<file path="src/rtl/sequential_divider.sv">
// Sequential restoring divider: one quotient bit per clock, MSB first, with a
// start/busy/done handshake; divide-by-zero completes in one cycle with all-ones quotient.
module sequential_divider #(
    parameter int DIVIDEND_W = 8,
    parameter int DIVISOR_W  = 4
) (
    input  logic                  clk,
    input  logic                  reset,
    input  logic                  start,
    input  logic [DIVIDEND_W-1:0] dividend,
    input  logic [DIVISOR_W-1:0]  divisor,
    output logic [DIVIDEND_W-1:0] quotient,
    output logic [DIVISOR_W-1:0]  remainder,
    output logic                  div_by_zero,
    output logic                  busy,
    output logic                  done
);

    localparam int CNT_W = (DIVIDEND_W > 1) ? $clog2(DIVIDEND_W) : 1;
    localparam logic [CNT_W-1:0] LAST = CNT_W'(DIVIDEND_W - 1);

    localparam logic [1:0] IDLE = 2'd0;
    localparam logic [1:0] RUN  = 2'd1;
    localparam logic [1:0] ZERO = 2'd2;

    logic [1:0]            state_q, state_d;
    logic [CNT_W-1:0]      count_q, count_d;
    logic [DIVIDEND_W-1:0] dq_q, dq_d;
    logic [DIVISOR_W-1:0]  divisor_q, divisor_d;
    logic [DIVISOR_W-1:0]  p_q, p_d;
    logic [DIVIDEND_W-1:0] quotient_q, quotient_d;
    logic [DIVISOR_W-1:0]  remainder_q, remainder_d;
    logic                  dbz_q, dbz_d;
    logic                  done_q, done_d;

    logic [DIVISOR_W:0]    p_shift;
    logic                  qbit;
    logic [DIVISOR_W-1:0]  p_next;
    logic [DIVIDEND_W-1:0] dq_next;

    // dq_q shifts dividend bits out of the top while quotient bits enter at the
    // bottom; after DIVIDEND_W steps it holds the quotient. The settled partial
    // remainder is always < divisor, so only its low DIVISOR_W bits are stored.
    always_comb begin
        p_shift = {p_q, dq_q[DIVIDEND_W-1]};
        qbit    = (p_shift >= {1'b0, divisor_q});
        p_next  = qbit ? (p_shift[DIVISOR_W-1:0] - divisor_q) : p_shift[DIVISOR_W-1:0];
        dq_next = {dq_q[DIVIDEND_W-2:0], qbit};
    end

    always_comb begin
        state_d     = state_q;
        count_d     = count_q;
        dq_d        = dq_q;
        divisor_d   = divisor_q;
        p_d         = p_q;
        quotient_d  = quotient_q;
        remainder_d = remainder_q;
        dbz_d       = dbz_q;
        done_d      = 1'b0;
        case (state_q)
            IDLE: begin
                if (start) begin
                    dq_d      = dividend;
                    divisor_d = divisor;
                    p_d       = '0;
                    count_d   = '0;
                    state_d   = (divisor == '0) ? ZERO : RUN;
                end
            end
            RUN: begin
                dq_d    = dq_next;
                p_d     = p_next;
                count_d = count_q + 1'b1;
                if (count_q == LAST) begin
                    state_d     = IDLE;
                    quotient_d  = dq_next;
                    remainder_d = p_next;
                    dbz_d       = 1'b0;
                    done_d      = 1'b1;
                end
            end
            ZERO: begin
                state_d     = IDLE;
                quotient_d  = '1;
                remainder_d = '0;
                dbz_d       = 1'b1;
                done_d      = 1'b1;
            end
            default: state_d = IDLE;
        endcase
    end

    always_ff @(posedge clk or posedge reset) begin
        if (reset) begin
            state_q     <= IDLE;
            count_q     <= '0;
            dq_q        <= '0;
            divisor_q   <= '0;
            p_q         <= '0;
            quotient_q  <= '0;
            remainder_q <= '0;
            dbz_q       <= 1'b0;
            done_q      <= 1'b0;
        end else begin
            state_q     <= state_d;
            count_q     <= count_d;
            dq_q        <= dq_d;
            divisor_q   <= divisor_d;
            p_q         <= p_d;
            quotient_q  <= quotient_d;
            remainder_q <= remainder_d;
            dbz_q       <= dbz_d;
            done_q      <= done_d;
        end
    end

    assign quotient    = quotient_q;
    assign remainder   = remainder_q;
    assign div_by_zero = dbz_q;
    assign done        = done_q;
    assign busy        = (state_q != IDLE);

endmodule

</file>
<file path="config.mk">
export PLATFORM = asap7
export DESIGN_NAME = sequential_divider
export DESIGN_NICKNAME = d
export VERILOG_FILES = /design/src/rtl/sequential_divider.sv
export SDC_FILE = /design/constraint.sdc
export NUM_CORES = 1
export LEC_CHECK = 0
export ABC_CLOCK_PERIOD_IN_PS = 162
export BUFFER_PORTS_ARGS = -buffer_cell BUFx2_ASAP7_75t_R
export CORE_MARGIN = 0.5
export CORE_UTILIZATION = 53
export CORNER = BC
export CTS_BUF_LIST = BUFx2_ASAP7_75t_R
export DETAILED_ROUTE_END_ITERATION = 10
export PLACE_DENSITY = 0.79
export SLEW_MARGIN = 5
export SYNTH_ARGS = -nofsm -noshare
export SYNTH_HDL_FRONTEND = slang
export SYNTH_SLANG_ARGS = --single-unit
</file>
<file path="constraint.sdc">
# times in ps, capacitances in fF
create_clock -name clk -period 162 [get_ports clk]
set_input_delay 16.2 -clock clk [delete_from_list [all_inputs] [get_ports clk]]
set_output_delay 16.2 -clock clk [all_outputs]
set_load 0.5 [all_outputs]
</file>
==> results of run 1 <==
-- power by group through the flow --
stage | registers, mW | clock network [mW] | logic (mW)
floorplan | 0.706 | 0 | 0.817
CTS | 0.690 | 0.151 | 1.12
global placement | 0.696 | 0 | 1.10
detailed placement | 0.700 | 0 | 1.11
finish | 0.688 | 0.150 | 1.16
global route | 0.697 | 0.160 | 1.21
-- metrics by stage --
stage | util (%) | setup WS [ps]
4_1_cts | 70.9 | -20.4
3_5_place_dp | 69.1 | -18.6
2_1_floorplan | - | -18.0
5_1_grt | 72.5 | -22.8
6_report | 72.5 | -18.9
3_3_place_gp | 69.1 | -15.0
-- layout make-up --
| type | instances | area (um^2) | share of cell area [%] |
|---|---|---|---|
| repair buffers | 68 | 5.79 | 16.1 |
| clock inverters | 2 | 0.117 | 0.324 |
| tie cells | 35 | 1.53 | 4.25 |
| multi-input cells | 114 | 12.1 | 33.5 |
| flip-flops and latches | 35 | 13.3 | 36.9 |
| well taps | 52 | 1.52 | 4.21 |
| inverters | 29 | 1.34 | 3.73 |
| clock buffers | 5 | 0.365 | 1.01 |
-- cells in the final DEF, fill, tap and decap left out, drive strengths merged --
cell type   n
OAI21       5
OA211       9
OR2         3
AO221       1
OAI22       3
AO21       15
OA21        9
NOR2        6
AOI21       7
AND3        6
TIEHI      35
XOR2        2
FA          1
AOI22       1
INV        31
OR4         2
BUF        73
AO32        3
DFFASRHQN  35
OR3         8
NAND2      28
AO22        1
AND2        3
XNOR2       1
-- worst min-delay path: cells and delay by family --
family,cells,cell delay (ps)
buffers and inverters,3,48
-- how the worst max path moves through the flow --
stage / cells past startpoint / to / slack [ps]
final: 6 / p_q[0] / -19
after global routing: 6 / p_q[0] / -23
after detailed placement: 6 / p_q[0] / -19
after CTS: 6 / p_q[0] / -20
after floorplan: 6 / p_q[0] / -18
after global placement: 6 / p_q[2] / -15
-- cell families (layout without fill, tap and decap cells) --
| logic type | Yosys count | after routing | synth area share (%) |
|---|---|---|---|
| buffers and inverters | 38 | 104 | 8.17 |
| AND/OR/NAND/NOR | 55 | 56 | 18.0 |
| adder cells (fa/ha/maj) | 1 | 1 | 0.757 |
| flip-flops | 35 | 35 | 49.2 |
| AO/OA/AOI/OAI | 54 | 54 | 21.9 |
| other | 1 | 35 | 0.162 |
| XOR/XNOR | 3 | 3 | 1.84 |
-- layer usage --
metal	wire length [um]	share of wire, %
M6	0	0
M2	164	35
M4	43	9.2
M3	251	54
M5	9	1.9
M7	0	0
-- timing repair --
item                                    4_1_cts  5_1_grt
cloned                                        0        1
endpoints found under the setup margin       11       25
pin swaps                                    11       12
gates resized for setup                       2        4
hold buffers                                  2        0
setup buffers                                 3        6
hold endpoints to repair                      1        0
-- state kept, by name, summed over array words and instances (netlist names) --
signal       flops
dq_q             8
state_q          2
count_q          3
div_by_zero      1
done             1
divisor_q        4
p_q              4
remainder        4
quotient         8
==> summary.md, run 1 <==
| Metric | Value |
|---|---|
| CTS root buffer | `BUFx2` |
| Most frequent cell after synthesis | `DFFASRHQNx1` |
| Cells after Synth | `187` |
| Final Wtd Congestion | `0.514` |
| Largest fanout on the critical path | `4` |
| Design area | `36.0 um^2` |
| Max IR drop VDD | `roughly 0.011 V` |
| Worst Skew | `3.34 ps` |
| Layout cell share with drive strength beyond 1 | `around 40%` |
| Slew headroom | `72.9%` |
| Fin crit share | `112%` |
| Critical Path AT | `around 210 ps` |
| Largest net degree at the start of global routing | `36` |
| Max Root-Sink Buffers | `2` |
| Drt wl/cell | `1.38 um` |
| Final HPWL DP | `357 um` |
| CTS Sinks | `35` |
| First-pass GRT wire length | `roughly 800 um` |
| Worst hold path type | `input port to asynchronous set/reset pin` |
| Clk Latency, worst-skew pair | `38 ps` |
| Top post-synthesis cells by area | `DFFASRHQNx1, NAND2x1, AO21x1` |
| Reg2reg end | `p_q[0]` |
| Max Slew Vio Count | `0` |
| Core area | `approximately 50 um^2` |
| Gate power share | `around three fifths` |
| Gr usage total | `under 10%` |
| Sw power | `~750 uW` |
| R2R setup slack | `-19 ps` |
| Minimum clock period | `approximately 180 ps` |
| Sequential power share | `34.4%` |
| Yosys cell types | `28` |
| FF-to-FF Start | `divisor_q[1]` |
| Full die area | `66.1 um^2` |
| TNS Setup | `-142 ps` |
| F_max | `5530 MHz` |
| Crit Path Category | `flop to flop` |
| Hold Violations, Final | `3` |
| CP bufs+invs | `1` |
| Clock network fraction of total power | `7.5%` |
| Die Wd | `8.13 um` |
| Max-Cap Viols | `0` |
| CTS Buf Count | `5` |
| P_int | `1.25 mW` |
| Mapped cell area | `27.0 um^2` |
| Pre-Repair DR Iteration Count | `4` |
| Drt via density | `between 5 and 6` |
| DRC viols | `0` |
| Crit path capture type | `flop` |
| Power Total | `roughly 2.0 mW` |
| RSZ-0062 raised after global routing | `yes` |
| Failing checks | `hold timing, setup timing` |
| Starting Density | `54.3%` |
| Family with the most delay on the worst path | `compound AO/OA/AOI/OAI gates` |
| Final hold slack | `-0.929 ps` |
| Avg Synthesized Cell Area | `0.144 um^2` |
| Finish-stage setup viols | `10` |
| Cell Area, Placed | `34.3 um^2` |
| FP Rows | `26` |
| Grt total ovfl | `0` |
| Filler cell count | `284` |
| Die height | `8.13 um` |
| Antenna diode count | `0` |
| Vias in the first global route | `1896` |
| Post-synthesis register bit count | `35` |
| Pleak | `18.6 nW` |
| Status | `finished with violations` |
| CTS tree | `done` |
| Asr flop ratio synth | `100%` |
| Worst-Margin Slew | `between 80 and 90 ps` |
| Top Usage Layer GRT | `M2` |
| Commonest cells in the netlist | `DFFASRHQNx1, NAND2x1, INVx1` |
| Startpoint types | `flop` |
| CP max-delay cell | `DFFASRHQNx1` |
| Crit path launch | `divisor_q[1]` |
| I/O Buffers | `29` |
| WL final | `468 um` |
| H-tree depth | `2` |
| I/O Pins | `30` |
| CTS clk-pin slew, worst paths | `24 ps` |
| Routed Antenna Nets | `0` |
| Drt first-iter violations | `39` |
| Required @ worst endpoint | `189 ps` |
| Switching Share | `37.4%` |
| M2 Usage GRT | `20.7%` |
| Nets | `304` |
| Max incr delay on CP | `roughly 51 ps` |
| Main synth FF type | `DFFASRHQNx1` |
| Pwr/cell area | `55600 nW/um^2` |
| Post-synthesis sequential area ratio | `49.2%` |
| Post-synth top area share | `49.2%` |
| CP cell instances | `INVx2 > AO22x2 > AO221x1 > AO21x1 > XOR2x2 > AO32x1` |
| Placed instance count | `322` |
| Post-route insts no fill | `340` |
| GR M3 Demand/Resource | `a little under a fifth` |
| Cells on worst reg2reg path | `6` |
| Via count | `1992` |
| Fin worst setup slack | `-18.9 ps` |
| Grt M4 use | `under 10%` |
| Yosys top cell by area | `DFFASRHQNx1` |
| Area Overhead vs Synth | `33.5%` |
| Syn. warnings | `1` |
Note: power is estimated with default switching activity, not from simulation.
==> inputs of run 2 (changes only) <==
--- a/config.mk
+++ b/config.mk
@@ -12,7 +12,7 @@
 export CORNER = BC
 export CTS_BUF_LIST = BUFx2_ASAP7_75t_R
 export DETAILED_ROUTE_END_ITERATION = 10
-export PLACE_DENSITY = 0.79
+export PLACE_DENSITY = 0.85
 export SLEW_MARGIN = 5
 export SYNTH_ARGS = -nofsm -noshare
 export SYNTH_HDL_FRONTEND = slang
==> run 2 against run 1 <==
Compared with the run above: the flow finishes with violations (setup timing); final cell count down 0.59%; total power shrank 1.3%; routed wire length fell by 2.4%; via count is 1.5% lower; worst hold slack better by 3.4 ps; core utilization down 0.32 points; sequential power hardly changed; clock skew is 1.1 ps higher; die area unchanged; critical path depth unchanged.
==> summary.md, run 2 (synthesized netlist as in run 1, its figures left out) <==
| Metric | Value |
|---|---|
| CTS tree | `done` |
| Post-route insts no fill | `338 (-0.59%)` |
| Worst-Margin Slew | `79.1 ps (-7.54 ps)` |
| I/O Buffers | `29 (unchanged)` |
| DRC viols | `0 (unchanged)` |
| Worst slack, placed | `-16.3 ps (+2.28 ps)` |
| Pre-Repair DR Iteration Count | `4 (unchanged)` |
| Area Overhead vs Synth | `32.9%` |
| Clk Latency, worst-skew pair | `40 ps (+2 ps)` |
| Largest fanout on the critical path | `4 (unchanged)` |
| Hold Violations, Final | `0 (-3)` |
| Nets | `301 (-0.99%)` |
| Max-Cap Viols | `0 (unchanged)` |
| Fin crit share | `111% (-0.15 points)` |
| Commonest cells after routing, fill and taps aside | `BUFx2, DFFASRHQNx1, TIEHIx1` |
| Sw power | `752 uW (+0.30%)` |
| Gate power share | `56.6% (-1.5 points)` |
| Crit path capture type | `flop` |
| Die Wd | `8.13 um (unchanged)` |
| CTS root buffer | `BUFx2` |
| Drt wl/cell | `1.35 um (-1.8%)` |
| P_int | `1.22 mW (-2.3%)` |
| F_max | `5540 MHz (+0.14%)` |
| Filler cell count | `259 (-8.8%)` |
| Crit Path Category | `flop to flop` |
| Final Wtd Congestion | `0.528 (+2.9%)` |
| Final hold slack | `2.51 ps (+3.44 ps)` |
| Core area | `49.7 um^2 (unchanged)` |
| First-pass GRT wire length | `796 um (+0.51%)` |
| Full die area | `66.1 um^2 (unchanged)` |
| Worst hold path type | `input port to flop` |
| Via count | `1962 (-1.5%)` |
| Gr usage total | `9.60% (+0.35 points)` |
| Worst Skew | `4.45 ps (+1.11 ps)` |
| Design area | `35.8 um^2 (-0.45%)` |
| CTS clk-pin slew, worst paths | `26 ps (+2 ps)` |
| Finish-stage setup viols | `9 (-1)` |
| Slew headroom | `75.3% (+2.4 points)` |
| Grt total ovfl | `0 (unchanged)` |
| R2R setup slack | `-19 ps (about the same)` |
| Antenna diode count | `0 (unchanged)` |
| Drt via density | `5.80 (-0.92%)` |
| Layout cell share with drive strength beyond 1 | `40.6% (-0.066 points)` |
| FF-to-FF Start | `p_q[1]` |
| Clock network fraction of total power | `8.7% (+1.2 points)` |
| FP Rows | `26 (unchanged)` |
| Sequential power share | `34.7% (+0.3 points)` |
| Routed Antenna Nets | `0 (unchanged)` |
| Cell Area, Placed | `34.1 um^2 (-0.59%)` |
| Failing checks | `setup timing` |
| Critical Path AT | `206 ps (-2 ps)` |
| Cells on worst reg2reg path | `6 (unchanged)` |
| WL final | `457 um (-2.4%)` |
| Minimum clock period | `181 ps (-0.249 ps)` |
| Placed instance count | `321 (-0.31%)` |
| Largest net degree at the start of global routing | `36 (unchanged)` |
| Vias in the first global route | `1835 (-3.2%)` |
| Pleak | `18.5 nW (-0.23%)` |
| H-tree depth | `2 (unchanged)` |
| Hold Path End | `dq_q[5]` |
| Reg2reg end | `p_q[0]` |
| CTS Buf Count | `5 (unchanged)` |
| Final HPWL DP | `354 um (-0.76%)` |
| Most common cell after layout, fill and taps aside | `BUFx2` |
| Die height | `8.13 um (unchanged)` |
| Worst hold stages | `4` |
| Max Slew Vio Count | `0 (unchanged)` |
| Max Root-Sink Buffers | `2 (unchanged)` |
| CTS Sinks | `35 (unchanged)` |
| Drt first-iter violations | `15 (-62%)` |
| Fin worst setup slack | `-18.6 ps (+0.249 ps)` |
| I/O Pins | `30 (unchanged)` |
| Max IR drop VDD | `0.0106 V (-1.3%)` |
| Switching Share | `38.1% (+0.62 points)` |
| Starting Density | `54.3% (unchanged)` |
| Pwr/cell area | `55100 nW/um^2 (-0.90%)` |
| Status | `finished with violations` |
| Required @ worst endpoint | `188 ps (-2 ps)` |
| Startpoint types | `flop` |
| RSZ-0062 raised after global routing | `yes` |
| Hold Startpoint | `dividend[5]` |
## run 2: worst max-delay path: stages (launching register included)
cell and delay, ps:
DFFASRHQNx1 53, INVx2 11, AOI22x1 12, AO221x2 30
AO21x1 17, XOR2x2 24, AO32x1 18
## run 2: repair_timing
item | in CTS | in global routing
hold endpoints to repair | 13 | 0
setup buffers | 5 | 1
cloned | 0 | 1
setup endpoints to repair | 9 | 26
hold buffers | 3 | 0
pin swaps | 8 | 5
gates resized for setup | 1 | 9
## run 2: how the worst max path moves through the flow
stage                       startpoint     end  slack [ps]  cells past startpoint
after floorplan           divisor_q[1]  p_q[0]         -18                      6
after global placement    divisor_q[1]  p_q[0]         -13                      6
after detailed placement  divisor_q[1]  p_q[0]         -16                      6
after CTS                       p_q[1]  p_q[0]         -18                      6
after global routing            p_q[0]  p_q[0]         -23                      6
final                           p_q[1]  p_q[0]         -19                      6
## run 2: power groups by stage
stage          Sequential, mW  Combinational [mW]  Clock (mW)
6_report                0.686                1.12       0.172
4_1_cts                 0.685                1.10       0.174
2_1_floorplan           0.706               0.817           0
3_3_place_gp            0.693                1.07           0
3_5_place_dp            0.697                1.08           0
5_1_grt                 0.695                1.17       0.183
## run 2: final cells by class
| cell class | count | area (um^2) | share of cell area, % |
|---|---|---|---|
| well taps | 52 | 1.52 | 4.23 |
| flip-flops and latches | 35 | 13.3 | 37.0 |
| tie cells | 35 | 1.53 | 4.27 |
| repair buffers | 65 | 5.45 | 15.2 |
| multi-input cells | 114 | 12.1 | 33.8 |
| clock inverters | 3 | 0.233 | 0.651 |
| clock buffers | 5 | 0.365 | 1.02 |
| inverters | 29 | 1.36 | 3.78 |
## run 2: metal layers
layer	track usage [%]	routed length, um
M7	0	0
M6	0	0
M5	3.41	13
M4	3.57	53
M3	19.2	235
M2	20.9	154
## run 2: stage by stage
stage | total power [mW] | setup TNS, ps | utilization, %
after CTS | 1.96 | -99.0 | 71.1
after global placement | 1.76 | -57.6 | 68.7
after floorplan | 1.52 | -128 | -
final | 1.98 | -101 | 72.2
after detailed placement | 1.78 | -79.0 | 68.7
after global routing | 2.05 | -166 | 72.2
==> inputs of run 3 (changes only) <==
--- a/config.mk
+++ b/config.mk
@@ -5,14 +5,14 @@
 export SDC_FILE = /design/constraint.sdc
 export NUM_CORES = 1
 export LEC_CHECK = 0
-export ABC_CLOCK_PERIOD_IN_PS = 162
+export ABC_CLOCK_PERIOD_IN_PS = 220
 export BUFFER_PORTS_ARGS = -buffer_cell BUFx2_ASAP7_75t_R
 export CORE_MARGIN = 0.5
-export CORE_UTILIZATION = 53
+export CORE_UTILIZATION = 55
 export CORNER = BC
 export CTS_BUF_LIST = BUFx2_ASAP7_75t_R
 export DETAILED_ROUTE_END_ITERATION = 10
-export PLACE_DENSITY = 0.85
+export PLACE_DENSITY = 0.84
 export SLEW_MARGIN = 5
 export SYNTH_ARGS = -nofsm -noshare
 export SYNTH_HDL_FRONTEND = slang
==> constraint.sdc (replaced) <==
# times in ps, capacitances in fF
create_clock -name clk -period 220 [get_ports clk]
set_input_delay 11 -clock clk [delete_from_list [all_inputs] [get_ports clk]]
set_output_delay 11 -clock clk [all_outputs]
set_load 0.5 [all_outputs]
==> run 3 against run 2 <==
Compared with the run above: the run now ends clean; clock skew decreased by 0.87 ps; non-clock buffer count decreased by 18; sequential power is 24% lower; global-route usage down 0.32 points; core utilization shrank 1.2 points; critical path depth shrank 1; sequential cell count stayed put; final cell count is 6.2% lower; routed wire length decreased by 1.1%; largest power group unchanged.
==> summary.md, run 3 (synthesized netlist as in run 1, its figures left out) <==
| Metric | Value |
|---|---|
| Status | `complete, no violations` |
| Core area | `46.7 um^2 (-6.0%)` |
| Final Wtd Congestion | `0.489 (-7.5%)` |
| RSZ-0062 raised after global routing | `no` |
| H-tree depth | `2 (unchanged)` |
| CTS resizes | `0 (-1)` |
| I/O Buffers | `29 (unchanged)` |
| Fin crit share | `88.6% (-23 points)` |
| CP bufs+invs | `0 (-1)` |
| Slew headroom | `68.2% (-7.0 points)` |
| FP Rows | `25 (-3.8%)` |
| F_max | `5130 MHz (-7.4%)` |
| Power Total | `1.31 mW (-34%)` |
| Startpoint types | `flop` |
| R2R setup slack | `25 ps (+44 ps)` |
| CTS tree | `done` |
| Starting Density | `57.8% (+3.5 points)` |
| Largest net degree at the start of global routing | `20 (-44%)` |
| CTS Buf Count | `5 (unchanged)` |
| Clk Latency, worst-skew pair | `39 ps (-2 ps)` |
| Number of stages on the worst setup path | `5 (-1)` |
| Routed Antenna Nets | `0 (unchanged)` |
| Filler cell count | `251 (-3.1%)` |
| Layout cell share with drive strength beyond 1 | `32.6% (-8.0 points)` |
| Post-route insts no fill | `317 (-6.2%)` |
| Area Overhead vs Synth | `22.8%` |
| Multi-input logic area | `11.4 um^2 (-5.5%)` |
| Drt first-iter violations | `32 (+17)` |
| Antenna diode count | `0 (unchanged)` |
| TNS Setup | `0 ps (+101 ps)` |
| Reg2reg end | `p_q[0]` |
| Family with the most delay on the worst path | `compound AO/OA/AOI/OAI gates` |
| Critical Path AT | `220 ps (+14 ps)` |
| First-pass GRT wire length | `776 um (-2.5%)` |
| Hold Violations, Final | `0 (unchanged)` |
| Drt via density | `5.95 (+2.4%)` |
| Gr usage total | `9.28% (-0.32 points)` |
| Worst-Margin Slew | `102 ps (+22.5 ps)` |
| Cells on worst reg2reg path | `5 (-1)` |
| Cell Area, Placed | `31.4 um^2 (-7.9%)` |
| WL final | `452 um (-1.1%)` |
| Nets | `282 (-6.3%)` |
| Crit path capture type | `flop` |
| Max IR drop VDD | `0.00668 V (-37%)` |
| CTS Sinks | `35 (unchanged)` |
| FF-to-FF Start | `dq_q[7]` |
| Max-Cap Viols | `0 (unchanged)` |
| Pwr/cell area | `39600 nW/um^2 (-28%)` |
| Placed instance count | `294 (-8.4%)` |
| Required @ worst endpoint | `245 ps (+57 ps)` |
| Design area | `33.1 um^2 (-7.6%)` |
| Fin util | `71.0% (-1.2 points)` |
| Pleak | `15.0 nW (-19%)` |
| DRC viols | `0 (unchanged)` |
| Worst hold path type | `input port to asynchronous set/reset pin` |
| Max incr delay on CP | `59 ps (+6 ps)` |
| Commonest cells after routing, fill and taps aside | `BUFx2, DFFASRHQNx1, TIEHIx1` |
| Crit Path Category | `flop to flop` |
| Setup bufs post-CTS | `0 (-5)` |
| Final HPWL DP | `338 um (-4.4%)` |
| CP max-delay cell | `DFFASRHQNx1` |
| Vias in the first global route | `1775 (-3.3%)` |
| Finish-stage setup viols | `0 (-9)` |
| Worst slack, placed | `30.0 ps (+46.3 ps)` |
| Worst Skew | `3.58 ps (-0.868 ps)` |
| Die height | `8.00 um (-1.6%)` |
| Die Wd | `8.00 um (-1.6%)` |
| Fin worst setup slack | `25.0 ps (+43.7 ps)` |
| Hold Buf Count CTS | `15 (+12)` |
| Largest fanout on the critical path | `4 (unchanged)` |
| CTS root buffer | `BUFx2` |
| CTS clk-pin slew, worst paths | `25 ps (about the same)` |
| Grt total ovfl | `0 (unchanged)` |
| Pre-Repair DR Iteration Count | `4 (unchanged)` |
| Via count | `1885 (-3.9%)` |
| Minimum clock period | `195 ps (+14.3 ps)` |
| Max Root-Sink Buffers | `2 (unchanged)` |
| Most common cell after layout, fill and taps aside | `BUFx2` |
| Max Slew Vio Count | `0 (unchanged)` |
| CP cell instances | `AO22x2 > AO221x1 > AO21x1 > XOR2x2 > AO32x1` |
| Register Area | `13.3 um^2 (unchanged)` |
| Drt wl/cell | `1.43 um (+5.5%)` |
| I/O Pins | `30 (unchanged)` |
| Full die area | `64.0 um^2 (-3.2%)` |
| Final hold slack | `4.17 ps (+1.66 ps)` |
run 3: how the worst max path moves through the flow:
stage / to / slack [ps] / startpoint
2_1_floorplan: p_q[3] / 38 / divisor_q[1]
3_3_place_gp: p_q[0] / 32 / dq_q[7]
3_5_place_dp: p_q[0] / 30 / dq_q[7]
4_1_cts: p_q[0] / 26 / dq_q[7]
5_1_grt: p_q[0] / 21 / dq_q[7]
6_report: p_q[0] / 25 / dq_q[7]
run 3: tightest hold or removal path, cell delays in order:
cell   delay, ps
BUFx2         10
BUFx2         12
INVx1         39
run 3: metal layers:
metal  vias to the layer above  share of wire (%)  global-route usage, %  wire (um)
M7                           -                  0                      0          0
M6                           0                  0                      0          0
M5                           0                2.7                   2.78         12
M4                          21                 11                   3.09         48
M3                         134                 51                   18.4        229
M2                         996                 36                   21.1        161
M1                         734                  -                      -          -
run 3: layout make-up:
cell class,count,area share [%]
Clock inverter,2,0.484
Timing Repair Buffer,47,10.5
Sequential cell,35,40.1
Clock buffer,6,1.32
Inverter,29,4.05
Tap cell,50,4.40
Multi-Input combinational cell,113,34.6
Tie cell,35,4.62
run 3: where the power goes:
group,leakage [nW],total (mW),internal (mW),switching [mW]
clock,0.375,0.126,0.0419,0.0842
sequential,4.08,0.522,0.405,0.117
combinational,10.6,0.664,0.350,0.314
